==> config.mk <==
export PLATFORM = asap7
export DESIGN_NAME = burst_arb
export DESIGN_NICKNAME = d
export VERILOG_FILES = /design/src/rtl/burst_pkg.sv /design/src/rtl/burst_addr_ctr.sv /design/src/rtl/burst_arb.sv
export SDC_FILE = /design/constraint.sdc
export NUM_CORES = 1
export LEC_CHECK = 0
export ABC_AREA = 0
export BUFFER_PORTS_ARGS = -buffer_cell BUFx2_ASAP7_75t_R
export CAP_MARGIN = 15
export CELL_PAD_IN_SITES_DETAIL_PLACEMENT = 1
export CELL_PAD_IN_SITES_GLOBAL_PLACEMENT = 2
export CORE_MARGIN = 0.5
export CORE_UTILIZATION = 38
export CORNER = BC
export DETAILED_ROUTE_END_ITERATION = 10
export PLACE_DENSITY = 0.9
export SLEW_MARGIN = 20
export SYNTH_ARGS = -nofsm -noshare
export SYNTH_HDL_FRONTEND = slang
export SYNTH_SLANG_ARGS = --single-unit
==> constraint.sdc <==
# times in ps, capacitances in fF
create_clock -name clk_i -period 340 [get_ports clk_i]
set_input_delay 34 -clock clk_i [delete_from_list [all_inputs] [get_ports clk_i]]
set_output_delay 34 -clock clk_i [all_outputs]
set_load 10 [all_outputs]
==> src/rtl/burst_pkg.sv <==
// Shared types for the burst arbiter: FSM state encoding and command-type constants.
package burst_pkg;

  typedef enum logic [2:0] {
    ST_IDLE    = 3'd0,
    ST_RD_CMD  = 3'd1,
    ST_RD_DATA = 3'd2,
    ST_WR_CMD  = 3'd3,
    ST_WR_DATA = 3'd4
  } state_e;

  localparam logic CMD_RD = 1'b0;
  localparam logic CMD_WR = 1'b1;

  function automatic logic is_cmd_state(input state_e s);
    return (s == ST_RD_CMD) || (s == ST_WR_CMD);
  endfunction

endpackage

==> src/rtl/burst_addr_ctr.sv <==
// Frame offset counter: advances by STEP on each accepted command, wraps to 0 at LIMIT,
// and clears to 0 on request (clear wins over advance).
module burst_addr_ctr #(
  parameter int STEP  = 16,
  parameter int LIMIT = 2073600,
  parameter int W     = 21
) (
  input  logic         clk_i,
  input  logic         rst_i,
  input  logic         clr_i,
  input  logic         adv_i,
  output logic [W-1:0] off_o
);

  localparam int WP1 = W + 1;

  logic [W-1:0] off_q, off_d;
  logic [W:0]   sum_s;

  // Next offset: clear, advance-with-wrap, or hold.
  always_comb begin
    sum_s = {1'b0, off_q} + WP1'(STEP);
    off_d = off_q;
    if (clr_i) begin
      off_d = '0;
    end else if (adv_i) begin
      if (sum_s >= WP1'(LIMIT)) begin
        off_d = '0;
      end else begin
        off_d = sum_s[W-1:0];
      end
    end else begin
      off_d = off_q;
    end
  end

  // Offset register.
  always_ff @(posedge clk_i) begin
    if (rst_i) begin
      off_q <= '0;
    end else begin
      off_q <= off_d;
    end
  end

  assign off_o = off_q;

endmodule

==> src/rtl/burst_arb.sv <==
// Read/write burst arbiter between a display read FIFO and a capture write FIFO.
// Optional macro BURST_ARB_RD_PRIO_EN: strict read priority instead of round-robin.
module burst_arb
  import burst_pkg::*;
#(
  parameter int BURST_LEN   = 16,
  parameter int AW          = 28,
  parameter int FRAME_WORDS = 2073600,
  parameter int RD_BASE     = 0,
  parameter int WR_BASE     = 2097152
) (
  input  logic          clk_i,
  input  logic          rst_i,
  input  logic          rd_req_i,
  input  logic          wr_req_i,
  input  logic          vsync_i,
  output logic          cmd_val_o,
  input  logic          cmd_rdy_i,
  output logic          cmd_wr_o,
  output logic [AW-1:0] cmd_addr_o,
  input  logic          rd_beat_i,
  input  logic          wr_beat_i,
  output logic          rfifo_incr_o,
  output logic          wfifo_incr_o,
  output logic          busy_o
);

  localparam int OW  = $clog2(FRAME_WORDS + 1);
  localparam int BCW = $clog2(BURST_LEN);
  localparam logic [BCW-1:0] LAST_BEAT = BCW'(BURST_LEN - 1);

  state_e          state_q, state_d;
  logic [BCW-1:0]  beat_cnt_q, beat_cnt_d;
  logic            vs_pend_q, vs_pend_d;
  logic            cmd_val_q, cmd_val_d;
  logic            cmd_wr_q, cmd_wr_d;
  logic [AW-1:0]   cmd_addr_q, cmd_addr_d;
  logic            busy_q, busy_d;

  logic            clr_s, rd_adv_s, wr_adv_s, beat_s, last_s, rd_first_s;
  logic [OW-1:0]   rd_off_s, wr_off_s;
  logic [AW-1:0]   rd_addr_s, wr_addr_s;

  assign clr_s    = (state_q == ST_IDLE) && vs_pend_q;
  assign rd_adv_s = (state_q == ST_RD_CMD) && cmd_rdy_i;
  assign wr_adv_s = (state_q == ST_WR_CMD) && cmd_rdy_i;
  assign beat_s   = ((state_q == ST_RD_DATA) && rd_beat_i) ||
                    ((state_q == ST_WR_DATA) && wr_beat_i);
  assign last_s   = beat_s && (beat_cnt_q == LAST_BEAT);

  // A command issued in the same IDLE cycle as a vsync clear starts at offset 0.
  assign rd_addr_s = clr_s ? AW'(RD_BASE) : AW'(RD_BASE) + AW'(rd_off_s);
  assign wr_addr_s = clr_s ? AW'(WR_BASE) : AW'(WR_BASE) + AW'(wr_off_s);

  burst_addr_ctr #(.STEP(BURST_LEN), .LIMIT(FRAME_WORDS), .W(OW)) u_rd_ctr (
    .clk_i (clk_i),
    .rst_i (rst_i),
    .clr_i (clr_s),
    .adv_i (rd_adv_s),
    .off_o (rd_off_s)
  );

  burst_addr_ctr #(.STEP(BURST_LEN), .LIMIT(FRAME_WORDS), .W(OW)) u_wr_ctr (
    .clk_i (clk_i),
    .rst_i (rst_i),
    .clr_i (clr_s),
    .adv_i (wr_adv_s),
    .off_o (wr_off_s)
  );

`ifdef BURST_ARB_RD_PRIO_EN
  assign rd_first_s = 1'b1;
`else
  logic rr_rd_first_q, rr_rd_first_d;

  // Round-robin: after a completed burst the other type gets the next tie.
  always_comb begin
    rr_rd_first_d = rr_rd_first_q;
    if (last_s) begin
      rr_rd_first_d = (state_q == ST_WR_DATA);
    end else begin
      rr_rd_first_d = rr_rd_first_q;
    end
  end

  // Round-robin register, read-first out of reset.
  always_ff @(posedge clk_i) begin
    if (rst_i) begin
      rr_rd_first_q <= 1'b1;
    end else begin
      rr_rd_first_q <= rr_rd_first_d;
    end
  end

  assign rd_first_s = rr_rd_first_q;
`endif

  // FSM next state, beat counter, command latch and vsync pending flag.
  always_comb begin
    state_d    = state_q;
    beat_cnt_d = beat_cnt_q;
    cmd_wr_d   = cmd_wr_q;
    cmd_addr_d = cmd_addr_q;
    vs_pend_d  = clr_s ? vsync_i : (vs_pend_q | vsync_i);
    case (state_q)
      ST_IDLE: begin
        if (rd_req_i && (!wr_req_i || rd_first_s)) begin
          state_d    = ST_RD_CMD;
          cmd_wr_d   = CMD_RD;
          cmd_addr_d = rd_addr_s;
        end else if (wr_req_i) begin
          state_d    = ST_WR_CMD;
          cmd_wr_d   = CMD_WR;
          cmd_addr_d = wr_addr_s;
        end else begin
          state_d    = ST_IDLE;
        end
      end
      ST_RD_CMD: begin
        if (cmd_rdy_i) begin
          state_d = ST_RD_DATA;
        end else begin
          state_d = ST_RD_CMD;
        end
      end
      ST_WR_CMD: begin
        if (cmd_rdy_i) begin
          state_d = ST_WR_DATA;
        end else begin
          state_d = ST_WR_CMD;
        end
      end
      ST_RD_DATA, ST_WR_DATA: begin
        if (last_s) begin
          state_d    = ST_IDLE;
          beat_cnt_d = '0;
        end else if (beat_s) begin
          beat_cnt_d = beat_cnt_q + BCW'(1);
        end else begin
          beat_cnt_d = beat_cnt_q;
        end
      end
      default: begin
        state_d    = ST_IDLE;
        beat_cnt_d = '0;
      end
    endcase
    cmd_val_d = is_cmd_state(state_d);
    busy_d    = (state_d != ST_IDLE);
  end

  // State and registered outputs.
  always_ff @(posedge clk_i) begin
    if (rst_i) begin
      state_q    <= ST_IDLE;
      beat_cnt_q <= '0;
      vs_pend_q  <= 1'b0;
      cmd_val_q  <= 1'b0;
      cmd_wr_q   <= CMD_RD;
      cmd_addr_q <= AW'(RD_BASE);
      busy_q     <= 1'b0;
    end else begin
      state_q    <= state_d;
      beat_cnt_q <= beat_cnt_d;
      vs_pend_q  <= vs_pend_d;
      cmd_val_q  <= cmd_val_d;
      cmd_wr_q   <= cmd_wr_d;
      cmd_addr_q <= cmd_addr_d;
      busy_q     <= busy_d;
    end
  end

  assign cmd_val_o    = cmd_val_q;
  assign cmd_wr_o     = cmd_wr_q;
  assign cmd_addr_o   = cmd_addr_q;
  assign busy_o       = busy_q;
  // FIFO strobes follow the beat inputs directly, forced low while reset is held.
  assign rfifo_incr_o = !rst_i && (state_q == ST_RD_DATA) && rd_beat_i;
  assign wfifo_incr_o = !rst_i && (state_q == ST_WR_DATA) && wr_beat_i;

endmodule
==> impl_metrics.prom, run 1 <==
# TYPE chip_impl_metric gauge
chip_impl_metric{name="fillers",unit=""} 860
chip_impl_metric{name="grt.total_usage",unit="%"} 8.21
chip_impl_metric{name="worst-path-max-fanout",unit=""} 9
chip_impl_metric{name="report.final.setup_viol",unit=""} 0
chip_impl_metric{name="dp_hpwl",unit="um"} 736
chip_impl_metric{name="worst-endpoint-required",unit="ps"} 385
chip_impl_metric{name="antennaDiodeCount",unit=""} 0
chip_impl_info{name="main_combinational_cell_family_by_area_after_synthesis",value="simple AND/OR/NAND/NOR gates"} 1
chip_impl_metric{name="clock_sink_count",unit=""} 62
chip_impl_info{name="synth-main-ff-cell",value="DFFHQNx1_ASAP7_75t_R"} 1
chip_impl_metric{name="power.clock.fraction",unit="%"} 30.9
chip_impl_info{name="hold_path.class",value="in2reg"} 1
chip_impl_info{name="yosys.area.top_type",value="DFFHQNx1_ASAP7_75t_R"} 1
chip_impl_metric{name="synth.ff_latch_count",unit=""} 62
chip_impl_metric{name="share_of_the_synthesized_area_in_compound_gates_ao_oa_aoi_oai",unit="%"} 21.0
chip_impl_metric{name="synth-async-reset-ratio",unit="%"} 0
chip_impl_metric{name="boundaryPins",unit=""} 41
chip_impl_metric{name="fin_ws",unit="ps"} 48.0
chip_impl_metric{name="syn_area",unit="um2"} 50.1
chip_impl_metric{name="power_report.internal_total",unit="uW"} 435
chip_impl_metric{name="max_clock_freq",unit="MHz"} 3420
chip_impl_metric{name="synth-xor-area-share",unit="%"} 4.51
chip_impl_info{name="post-synth-top-count-cell",value="DFFHQNx1_ASAP7_75t_R"} 1
chip_impl_metric{name="p_seq_share",unit="%"} 47.1
chip_impl_info{name="status",value="completed"} 1
chip_impl_metric{name="drt.antenna.violating_nets",unit=""} 0
chip_impl_metric{name="timing.final.max_slew_violations",unit=""} 0
chip_impl_metric{name="cts_resized",unit=""} 0
chip_impl_info{name="cts_tree",value="built"} 1
chip_impl_metric{name="ir_drop",unit="mV"} 3.58
chip_impl_metric{name="netlist.area_leader.share",unit="%"} 36.1
chip_impl_info{name="yosys-top-cells-area",value="DFFHQNx1_ASAP7_75t_R, AND2x2_ASAP7_75t_R, AO21x1_ASAP7_75t_R"} 1
chip_impl_metric{name="dieHeight",unit="um"} 12.5
chip_impl_metric{name="gpl.final_weighted_congestion",unit=""} 0.527
chip_impl_metric{name="route.detailed.drc",unit=""} 0
chip_impl_metric{name="worst_pin_slew",unit="ps"} 147
chip_impl_metric{name="floorplan.rows",unit=""} 42
chip_impl_metric{name="wire_length_of_the_first_global_routing_pass",unit="um"} 1600
chip_impl_metric{name="synth-simple-area-share",unit="%"} 30.1
chip_impl_metric{name="detailroute.via_count",unit=""} 3579
chip_impl_metric{name="ctsHtreeMaxLevel",unit=""} 3
chip_impl_info{name="worst-setup-path-type",value="reg2reg"} 1
chip_impl_metric{name="combinationalPowerShare",unit="%"} 22.0
chip_impl_metric{name="area_delta_synth_final",unit="%"} 10.0
chip_impl_info{name="rsz0062_at_grt",value="false"} 1
chip_impl_metric{name="timing.final.hold_violations",unit=""} 0
chip_impl_info{name="worstSetupStartpointType",value="register"} 1
chip_impl_metric{name="fp.coreArea",unit="um2"} 129
chip_impl_metric{name="timing.setup.tns",unit="ps"} 0
chip_impl_metric{name="first_global_vias",unit=""} 3484
chip_impl_metric{name="dieArea",unit="um2"} 156
chip_impl_metric{name="timing.slew.headroom",unit="%"} 54.1
chip_impl_metric{name="route.detailed.vias_per_inst",unit=""} 6.82
chip_impl_metric{name="reported_leakage_power",unit="nW"} 34.6
chip_impl_metric{name="switchingPower",unit="uW"} 201
chip_impl_metric{name="arrival",unit="ps"} 337
chip_impl_info{name="cts-root-buf",value="BUFx4_ASAP7_75t_R"} 1
chip_impl_metric{name="timing.hold.ws",unit="ps"} 2.80
chip_impl_metric{name="postSynthCellCount",unit=""} 408
chip_impl_metric{name="cts_hold_buf",unit=""} 0
chip_impl_metric{name="post-route-period-util",unit="%"} 85.9
chip_impl_metric{name="synth.lib_cells_used.distinct",unit=""} 35
chip_impl_metric{name="worst_skew_pair.late_latency",unit="ps"} 46
chip_impl_info{name="worstSetupEndpointType",value="register"} 1
chip_impl_metric{name="maxCapViolCount",unit=""} 0
chip_impl_info{name="netlist_top_cells_count",value="DFFHQNx1_ASAP7_75t_R, INVx1_ASAP7_75t_R, AND2x2_ASAP7_75t_R"} 1
chip_impl_metric{name="timing.final.crit_period",unit="ps"} 292
chip_impl_metric{name="clockBufferDepth",unit=""} 2
chip_impl_metric{name="detail_route.iter0.violations",unit=""} 93
chip_impl_metric{name="path_clk_slew",unit="ps"} 15
chip_impl_metric{name="post_drt_wl_per_cell",unit="um"} 1.84
chip_impl_metric{name="grt_overflow_total",unit=""} 0
chip_impl_metric{name="yosysSeqAreaShare",unit="%"} 36.1
chip_impl_metric{name="place.port_buffers",unit=""} 30
chip_impl_metric{name="synth.yosys.warnings",unit=""} 1
chip_impl_metric{name="finish.net_count",unit=""} 444
chip_impl_metric{name="finClkSkew",unit="ps"} 2.65
chip_impl_metric{name="postCtsSetupBuffers",unit=""} 0
chip_impl_metric{name="avgSynthCellArea",unit="um2"} 0.123
chip_impl_metric{name="cts-buffers-inserted",unit=""} 9
chip_impl_metric{name="pin_count_of_the_biggest_net_entering_global_routing",unit=""} 27
chip_impl_metric{name="die_w",unit="um"} 12.5
chip_impl_metric{name="synth-adder-area-share",unit="%"} 0
chip_impl_metric{name="power_per_cell_area",unit="nW/um2"} 11500
chip_impl_metric{name="total_iterations_of_the_first_detailed_routing_run",unit=""} 2
chip_impl_metric{name="drive_above_1_share",unit="%"} 34.0
chip_impl_metric{name="starting_density_of_the_core",unit="%"} 38.8
chip_impl_metric{name="pre_cts_ws",unit="ps"} 47.2
chip_impl_metric{name="sw_frac_of_total",unit="%"} 31.7
chip_impl_metric{name="wl",unit="um"} 967
worst max-delay path: stages, from the launching register on:
cell                  delay, ps
DFFHQNx1_ASAP7_75t_R         50
OR4x1_ASAP7_75t_R            39
OR4x1_ASAP7_75t_R            49
OR4x2_ASAP7_75t_R            44
XNOR2x1_ASAP7_75t_R          17
OR4x2_ASAP7_75t_R            43
AO21x1_ASAP7_75t_R           27
AND4x2_ASAP7_75t_R           18
layout make-up:
| class | count | area (um2) | area share, % |
|---|---|---|---|
| multi-input cells | 270 | 27.9 | 50.6 |
| clock buffers | 16 | 1.56 | 2.83 |
| tie cells | 10 | 0.437 | 0.794 |
| inverters | 49 | 2.14 | 3.89 |
| flip-flops and latches | 62 | 18.1 | 32.8 |
| well taps | 84 | 2.45 | 4.44 |
| repair buffers | 34 | 2.58 | 4.68 |
per-layer routing:
layer	up-vias	wire [um]	global-route usage (%)
M6	0	0	0
M5	0	30	3.17
M1	1452	-	-
M2	1950	406	18.3
M7	-	0	0
M3	144	480	16.8
M4	33	49	1.57
worst paths after layout:
path              depth (start not counted)               from  slack [ps]           endpoint
hold reg to reg                           1      beat_cnt_q[3]          45      beat_cnt_q[3]
setup reg to reg                          7  u_rd_ctr.off_o[8]          48  u_rd_ctr.off_o[9]
hold / removal                            2              rst_i           3      beat_cnt_q[2]
setup / recovery                          7  u_rd_ctr.off_o[8]          48  u_rd_ctr.off_o[9]
through the flow:
stage | utilization, % | instances | instance area (um2) | power (mW)
4_1_cts | 42.6 | 524 | 55.0 | 0.640
6_report | 42.7 | 525 | 55.1 | 0.636
3_3_place_gp | 41.3 | 507 | 53.3 | 0.447
5_1_grt | 42.7 | 525 | 55.1 | 0.656
2_1_floorplan | - | 417 | 50.5 | 0.433
3_5_place_dp | 41.4 | 508 | 53.5 | 0.450
logic make-up (layout without fill, tap and decap cells):
group / Yosys count / after routing
and+or+nand+nor: 162 / 162
AOI/OAI and AO/OA: 94 / 94
buffers and inverters: 75 / 99
DFF: 62 / 62
xor gates and xnor gates: 14 / 14
other: 1 / 10
power by group through the flow:
| stage | Sequential, mW | Clock (mW) | Combinational [mW] |
|---|---|---|---|
| finish | 0.300 | 0.197 | 0.140 |
| global route | 0.300 | 0.210 | 0.146 |
| detailed placement | 0.309 | 0 | 0.140 |
| floorplan | 0.306 | 0 | 0.126 |
| CTS | 0.300 | 0.199 | 0.141 |
| global placement | 0.309 | 0 | 0.138 |
sequential cells by signal (all words and copies together), names as in the netlist:
signal          count
vs_pend_q           1
cmd_addr_o         18
u_wr_ctr.off_o     17
busy_o              1
u_rd_ctr.off_o     17
state_q             2
beat_cnt_q          4
rd_first_s          1
cmd_val_o           1
placed cells by master (no fill, tap or decap), drive strengths merged, types with 17 or more instances in the layout:
cell and count:
OAI22 17, DFFHQN 62, AND2 47, OR3 18
AND3 22, INV 49, NOR2 18, AO21 32
OA21 18, BUF 50
(Power assumes the default switching activity.)
==> run 2, diff against run 1 <==
- CORE_ASPECT_RATIO: default -> 1.2
- GPL_TIMING_DRIVEN: default -> 0
==> run 2 against run 1 <==
Total power rose by 15%; critical endpoint is now u_rd_ctr.off_o[5]; setup slack improved by 1.7 ps; sequential power barely moved; die area barely moved; final cell count rose by 5.5%; largest power group unchanged; flip-flop and latch count did not move; routed wire length rose by 4.7%; critical path type unchanged; clock skew barely moved; sequential share of layout area fell by 1.5 points; via count rose by 0.28%; final area rose by 4.7%.
==> impl_metrics.prom, run 2 (synthesis results as in run 1) <==
# TYPE chip_impl_metric gauge
chip_impl_info{name="status",value="completed"} 1
chip_impl_metric{name="clock_sink_count",unit=""} 62
chip_impl_metric{name="fin_ws",unit="ps"} 49.6
chip_impl_metric{name="timing.final.max_slew_violations",unit=""} 0
chip_impl_metric{name="count_of_placed_standard_cells_including_taps",unit=""} 538
chip_impl_info{name="worst_r2r_endpoint",value="u_rd_ctr.off_o[5]"} 1
chip_impl_metric{name="report.final.setup_viol",unit=""} 0
chip_impl_metric{name="wl",unit="um"} 1010
chip_impl_metric{name="die_w",unit="um"} 11.5
chip_impl_metric{name="first_global_vias",unit=""} 3573
chip_impl_info{name="worstSetupStartpointType",value="register"} 1
chip_impl_metric{name="route.detailed.drc",unit=""} 0
chip_impl_info{name="worst-setup-path-type",value="reg2reg"} 1
chip_impl_info{name="cp_cell_sequence",value="OR4x1 > OR4x1 > BUFx6f > OR4x2 > XNOR2x1 > OR4x2 > AO21x1 > AND4x1"} 1
chip_impl_metric{name="starting_density_of_the_core",unit="%"} 38.7
chip_impl_metric{name="area_occupied_by_registers",unit="um2"} 18.1
chip_impl_info{name="layout_commonest_cell",value="DFFHQNx1_ASAP7_75t_R"} 1
chip_impl_metric{name="ctsHtreeMaxLevel",unit=""} 3
chip_impl_metric{name="worst_skew_pair.late_latency",unit="ps"} 46
chip_impl_metric{name="largest_register_ff_count",unit=""} 18
chip_impl_metric{name="pre_cts_ws",unit="ps"} 48.4
chip_impl_metric{name="postCtsSetupBuffers",unit=""} 0
chip_impl_metric{name="arrival",unit="ps"} 334
chip_impl_metric{name="timing.critical_path.slowest_cell_delay",unit="ps"} 51
chip_impl_metric{name="dieHeight",unit="um"} 13.6
chip_impl_metric{name="r2r_slack",unit="ps"} 50
chip_impl_metric{name="drt.antenna.violating_nets",unit=""} 0
chip_impl_info{name="rsz0062_at_grt",value="false"} 1
chip_impl_metric{name="wire_length_of_the_first_global_routing_pass",unit="um"} 1660
chip_impl_metric{name="area_delta_synth_final",unit="%"} 15.2
chip_impl_metric{name="worst_pin_slew",unit="ps"} 66.1
chip_impl_metric{name="reported_leakage_power",unit="nW"} 37.1
chip_impl_info{name="critPathSlowestCell",value="DFFHQNx1_ASAP7_75t_R"} 1
chip_impl_info{name="cts-root-buf",value="BUFx4_ASAP7_75t_R"} 1
chip_impl_metric{name="multiInputGateArea",unit="um2"} 27.9
chip_impl_info{name="cp-endpoint",value="u_rd_ctr.off_o[5]"} 1
chip_impl_metric{name="path_clk_slew",unit="ps"} 16
chip_impl_metric{name="finish.net_count",unit=""} 466
chip_impl_metric{name="cts-buffers-inserted",unit=""} 9
chip_impl_metric{name="detailroute.via_count",unit=""} 3589
chip_impl_metric{name="dieArea",unit="um2"} 156
chip_impl_metric{name="max_clock_freq",unit="MHz"} 3440
chip_impl_metric{name="clockBufferDepth",unit=""} 2
chip_impl_metric{name="final_cells",unit=""} 554
chip_impl_metric{name="timing.final.hold_violations",unit=""} 0
chip_impl_metric{name="route.detailed.vias_per_inst",unit=""} 6.48
chip_impl_metric{name="ir_drop",unit="mV"} 3.66
chip_impl_info{name="final_cell_mix",value="DFFHQNx1_ASAP7_75t_R, BUFx2_ASAP7_75t_R, INVx1_ASAP7_75t_R"} 1
chip_impl_metric{name="pin_count_of_the_biggest_net_entering_global_routing",unit=""} 11
chip_impl_metric{name="fp.coreArea",unit="um2"} 129
chip_impl_metric{name="place.port_buffers",unit=""} 29
chip_impl_metric{name="gpl.final_weighted_congestion",unit=""} 0.541
chip_impl_metric{name="fillers",unit=""} 891
chip_impl_metric{name="timing.final.crit_period",unit="ps"} 290
chip_impl_metric{name="grt.total_usage",unit="%"} 8.38
chip_impl_metric{name="dp_hpwl",unit="um"} 791
chip_impl_metric{name="worst-path-max-fanout",unit=""} 9
chip_impl_metric{name="timing.setup.tns",unit="ps"} 0
chip_impl_metric{name="post_drt_wl_per_cell",unit="um"} 1.83
chip_impl_info{name="hold_path.class",value="in2reg"} 1
chip_impl_metric{name="total_iterations_of_the_first_detailed_routing_run",unit=""} 3
chip_impl_metric{name="number_of_cells_traversed_by_the_worst_register_to_register_path",unit=""} 8
chip_impl_metric{name="drive_above_1_share",unit="%"} 37.0
chip_impl_metric{name="floorplan.rows",unit=""} 46
chip_impl_metric{name="report.power.total",unit="uW"} 734
chip_impl_info{name="critical_path.reg2reg.startpoint",value="u_rd_ctr.off_o[8]"} 1
chip_impl_metric{name="maxCapViolCount",unit=""} 0
chip_impl_metric{name="detail_route.iter0.violations",unit=""} 52
chip_impl_metric{name="finClkSkew",unit="ps"} 2.70
chip_impl_info{name="cts_tree",value="built"} 1
chip_impl_info{name="worstSetupEndpointType",value="register"} 1
chip_impl_metric{name="grt_overflow_total",unit=""} 0
chip_impl_metric{name="power_per_cell_area",unit="nW/um2"} 12700
chip_impl_info{name="cp-startpoint",value="u_rd_ctr.off_o[8]"} 1
chip_impl_metric{name="boundaryPins",unit=""} 41
chip_impl_metric{name="worst-endpoint-required",unit="ps"} 383
chip_impl_metric{name="post-route-period-util",unit="%"} 85.4
chip_impl_metric{name="antennaDiodeCount",unit=""} 0
chip_impl_metric{name="timing.slew.headroom",unit="%"} 79.3
-- run 2: how the worst min path moves through the flow --
| stage | startpoint | end | slack (ps) | cells past startpoint |
|---|---|---|---|---|
| finish | rst_i | beat_cnt_q[2] | 2 | 2 |
| global route | rst_i | beat_cnt_q[2] | 1 | 2 |
| CTS | vsync_i | vs_pend_q | 0.4 | 2 |
| detailed placement | beat_cnt_q[3] | beat_cnt_q[3] | 45 | 1 |
| global placement | beat_cnt_q[3] | beat_cnt_q[3] | 44 | 1 |
| floorplan | vsync_i | vs_pend_q | 40 | 1 |
-- run 2: power breakdown --
group / leakage [nW] / internal (mW) / switching (mW)
combinational: 24.9 / 0.0494 / 0.0983
sequential: 10.1 / 0.290 / 0.00757
clock: 2.10 / 0.184 / 0.104
-- run 2: worst max-delay path, delay by kind of cell (launching register included) --
| family | cells | cell delay (ps) |
|---|---|---|
| and+or+nand+nor | 5 | 170 |
| DFF | 1 | 51 |
| buffers and inverters | 1 | 17 |
| xor gates and xnor gates | 1 | 18 |
| AOI/OAI and AO/OA | 1 | 28 |
-- run 2: repair_timing --
| item | CTS | global route |
|---|---|---|
| endpoints found under the hold margin | 0 | 1 |
| hold buffers | 0 | 1 |
| resized for setup | 0 | 0 |
-- run 2: final cells by class --
cell class                 instances  share of cell area, %
multi-input combinational        270                   48.3
clock buffer                      15                   4.09
sequential                        62                   31.3
tap                               92                   4.65
tie                               10                  0.758
buffer                            26                   3.41
inverter                          49                   3.71
timing repair buffer              30                   3.79
-- run 2: through the flow --
stage | utilization, % | hold slack, ps | area [um2]
2_1_floorplan | - | 39.6 | 50.5
3_3_place_gp | 42.7 | 44.2 | 55.3
3_5_place_dp | 42.7 | 45.5 | 55.3
4_1_cts | 44.5 | 0.447 | 57.6
5_1_grt | 44.6 | 1.24 | 57.7
6_report | 44.6 | 2.23 | 57.7
-- run 2: routing by layer --
metal	share of wire [%]	routed length, um	up-vias	track usage, %
M6	0	0	0	0
M1	-	-	1493	-
M2	40	406	1943	17.7
M5	2.8	28	0	2.90
M3	52	530	118	17.9
M7	0	0	-	0
M4	4.6	47	35	1.91
==> run 3, diff against run 2 <==
- REMOVE_ABC_BUFFERS: default -> 1
==> run 3 against run 2 <==
Final area fell by 3.6%; global-route usage is 0.055 points higher; combinational power fell by 4%; clock skew down 0.16 ps; routed wire length up 0.49%; final cell count shrank 4.0%; sequential power about the same; count of clock-buffer cells in the layout decreased by 1; core utilization fell by 1.6 points; register-to-register slack worse by 6 ps; non-clock buffer count fell by 23; critical path depth shrank 1; largest power group unchanged.
==> impl_metrics.prom, run 3 (synthesis results as in run 1) <==
# TYPE chip_impl_metric gauge
chip_impl_metric{name="gpl.final_weighted_congestion",unit=""} 0.535
chip_impl_metric{name="post_drt_wl_per_cell",unit="um"} 1.91
chip_impl_metric{name="route.detailed.vias_per_inst",unit=""} 6.70
chip_impl_metric{name="wire_length_of_the_first_global_routing_pass",unit="um"} 1690
chip_impl_metric{name="fp.coreArea",unit="um2"} 129
chip_impl_metric{name="timing.hold.ws",unit="ps"} 2.14
chip_impl_metric{name="route.detailed.drc",unit=""} 0
chip_impl_metric{name="r2r_slack",unit="ps"} 44
chip_impl_metric{name="worst-endpoint-required",unit="ps"} 385
chip_impl_metric{name="starting_density_of_the_core",unit="%"} 38.7
chip_impl_metric{name="finish.net_count",unit=""} 443
chip_impl_metric{name="cts_resized",unit=""} 0
chip_impl_metric{name="boundaryPins",unit=""} 41
chip_impl_metric{name="clock_sink_count",unit=""} 62
chip_impl_info{name="worst-setup-path-type",value="reg2reg"} 1
chip_impl_metric{name="routed-wl-m3",unit="um"} 540
chip_impl_metric{name="worst-path-max-fanout",unit=""} 9
chip_impl_metric{name="grt.total_usage",unit="%"} 8.43
chip_impl_metric{name="wl_m4",unit="um"} 52
chip_impl_info{name="min_to",value="beat_cnt_q[2]"} 1
chip_impl_metric{name="final_util",unit="%"} 43.0
chip_impl_metric{name="hold_depth",unit=""} 2
chip_impl_info{name="rsz0062_at_grt",value="false"} 1
chip_impl_info{name="final_cell_mix",value="DFFHQNx1_ASAP7_75t_R, INVx1_ASAP7_75t_R, AND2x2_ASAP7_75t_R"} 1
chip_impl_metric{name="wl",unit="um"} 1020
chip_impl_info{name="cts-root-buf",value="BUFx4_ASAP7_75t_R"} 1
chip_impl_metric{name="ir_drop",unit="mV"} 3.18
chip_impl_metric{name="timing.setup.tns",unit="ps"} 0
chip_impl_metric{name="detailroute.via_count",unit=""} 3565
chip_impl_metric{name="number_of_cells_traversed_by_the_worst_register_to_register_path",unit=""} 7
chip_impl_metric{name="timing.final.crit_period",unit="ps"} 296
chip_impl_metric{name="place.port_buffers",unit=""} 30
chip_impl_metric{name="drt.antenna.violating_nets",unit=""} 0
chip_impl_metric{name="timing.final.max_slew_violations",unit=""} 0
chip_impl_metric{name="post-route-period-util",unit="%"} 87.0
chip_impl_metric{name="path_clk_slew",unit="ps"} 16
chip_impl_metric{name="dp_hpwl",unit="um"} 748
chip_impl_metric{name="report.final.setup_viol",unit=""} 0
chip_impl_metric{name="timing.final.hold_violations",unit=""} 0
chip_impl_metric{name="postCtsSetupBuffers",unit=""} 0
chip_impl_metric{name="drive_above_1_share",unit="%"} 33.9
chip_impl_metric{name="area_delta_synth_final",unit="%"} 11.1
chip_impl_info{name="status",value="completed"} 1
chip_impl_metric{name="dieHeight",unit="um"} 13.6
chip_impl_metric{name="pin_count_of_the_biggest_net_entering_global_routing",unit=""} 27
chip_impl_metric{name="grt_overflow_total",unit=""} 0
chip_impl_metric{name="detail_route.iter0.violations",unit=""} 120
chip_impl_metric{name="cts-buffers-inserted",unit=""} 9
chip_impl_metric{name="worst_pin_slew",unit="ps"} 158
chip_impl_metric{name="largest_register_ff_count",unit=""} 18
chip_impl_metric{name="timing.slew.headroom",unit="%"} 50.8
chip_impl_metric{name="total_iterations_of_the_first_detailed_routing_run",unit=""} 4
chip_impl_info{name="cts_tree",value="built"} 1
chip_impl_metric{name="maxCapViolCount",unit=""} 0
chip_impl_metric{name="worst_skew_pair.late_latency",unit="ps"} 46
chip_impl_info{name="worstSetupEndpointType",value="register"} 1
chip_impl_info{name="worstSetupStartpointType",value="register"} 1
chip_impl_info{name="hold_path.class",value="in2reg"} 1
chip_impl_metric{name="arrival",unit="ps"} 341
chip_impl_metric{name="power_per_cell_area",unit="nW/um2"} 11900
chip_impl_info{name="worst_r2r_endpoint",value="u_rd_ctr.off_o[9]"} 1
chip_impl_info{name="critical_path.reg2reg.startpoint",value="u_rd_ctr.off_o[8]"} 1
chip_impl_metric{name="antennaDiodeCount",unit=""} 0
chip_impl_metric{name="dieArea",unit="um2"} 156
chip_impl_metric{name="drt-m2-wl",unit="um"} 403
chip_impl_info{name="layout_commonest_cell",value="DFFHQNx1_ASAP7_75t_R"} 1
chip_impl_metric{name="die_w",unit="um"} 11.5
chip_impl_metric{name="reported_leakage_power",unit="nW"} 35.0
chip_impl_metric{name="floorplan.rows",unit=""} 46
chip_impl_metric{name="first_global_vias",unit=""} 3564
chip_impl_metric{name="finClkSkew",unit="ps"} 2.54
chip_impl_metric{name="clockBufferDepth",unit=""} 2
chip_impl_info{name="worst_hold_startpoint",value="rst_i"} 1
chip_impl_metric{name="max_clock_freq",unit="MHz"} 3380
chip_impl_metric{name="ctsHtreeMaxLevel",unit=""} 3
==> run 3: metrics by stage <==
step	setup WS, ps	cells	instance area, um2	power [mW]
4_1_cts	46.1	531	55.6	0.668
6_report	44.1	532	55.6	0.664
3_3_place_gp	45.6	513	53.4	0.447
3_5_place_dp	42.4	515	53.8	0.451
2_1_floorplan	62.3	391	48.5	0.424
5_1_grt	39.1	532	55.6	0.681
==> run 3: report_power, final <==
group / switching (mW) / total (mW) / internal, mW
clock: 0.103 / 0.223 / 0.120
combinational: 0.0957 / 0.142 / 0.0460
sequential: 0.00946 / 0.299 / 0.290
==> run 3: final cells by class <==
| cell class | instances | area, um2 |
|---|---|---|
| Fill cell | 840 | 73.8 |
| Multi-Input combinational cell | 270 | 27.9 |
| Sequential cell | 62 | 18.1 |
| Tap cell | 92 | 2.68 |
| Timing Repair Buffer | 33 | 2.64 |
| Inverter | 49 | 2.14 |
| Clock buffer | 14 | 1.65 |
| Tie cell | 10 | 0.437 |
| Clock inverter | 2 | 0.146 |
==> run 3: worst max-delay path, cell delays in order (launching register included) <==
cell and delay (ps):
DFFHQNx1_ASAP7_75t_R 51, OR4x1_ASAP7_75t_R 40, OR4x1_ASAP7_75t_R 50, OR4x2_ASAP7_75t_R 44, XNOR2x1_ASAP7_75t_R 18, OR4x2_ASAP7_75t_R 42
AO21x1_ASAP7_75t_R 27, AND4x2_ASAP7_75t_R 19
==> run 3: layer usage <==
layer  track usage [%]  part of all wire [%]  vias up
M1                   -                     -     1448
M2                17.8                    40     1967
M3                18.3                    53      131
M4                1.85                   5.1       19
M5                2.71                   2.1        0
M6                   0                     0        0
M7                   0                     0        -
==> run 3: worst max-delay path by stage <==
stage                       from                 end  cells after the start
2_1_floorplan  u_rd_ctr.off_o[8]  u_rd_ctr.off_o[17]                      7
3_3_place_gp   u_rd_ctr.off_o[8]  u_rd_ctr.off_o[17]                      7
3_5_place_dp   u_rd_ctr.off_o[8]  u_rd_ctr.off_o[17]                      7
4_1_cts        u_rd_ctr.off_o[8]   u_rd_ctr.off_o[9]                      7
5_1_grt        u_rd_ctr.off_o[8]  u_rd_ctr.off_o[18]                      7
6_report       u_rd_ctr.off_o[8]   u_rd_ctr.off_o[9]                      7
==> run 3: what timing repair did <==
item,in CTS,in global routing
setup endpoints to repair,0,0
endpoints found under the hold margin,0,1
hold buffers,0,1
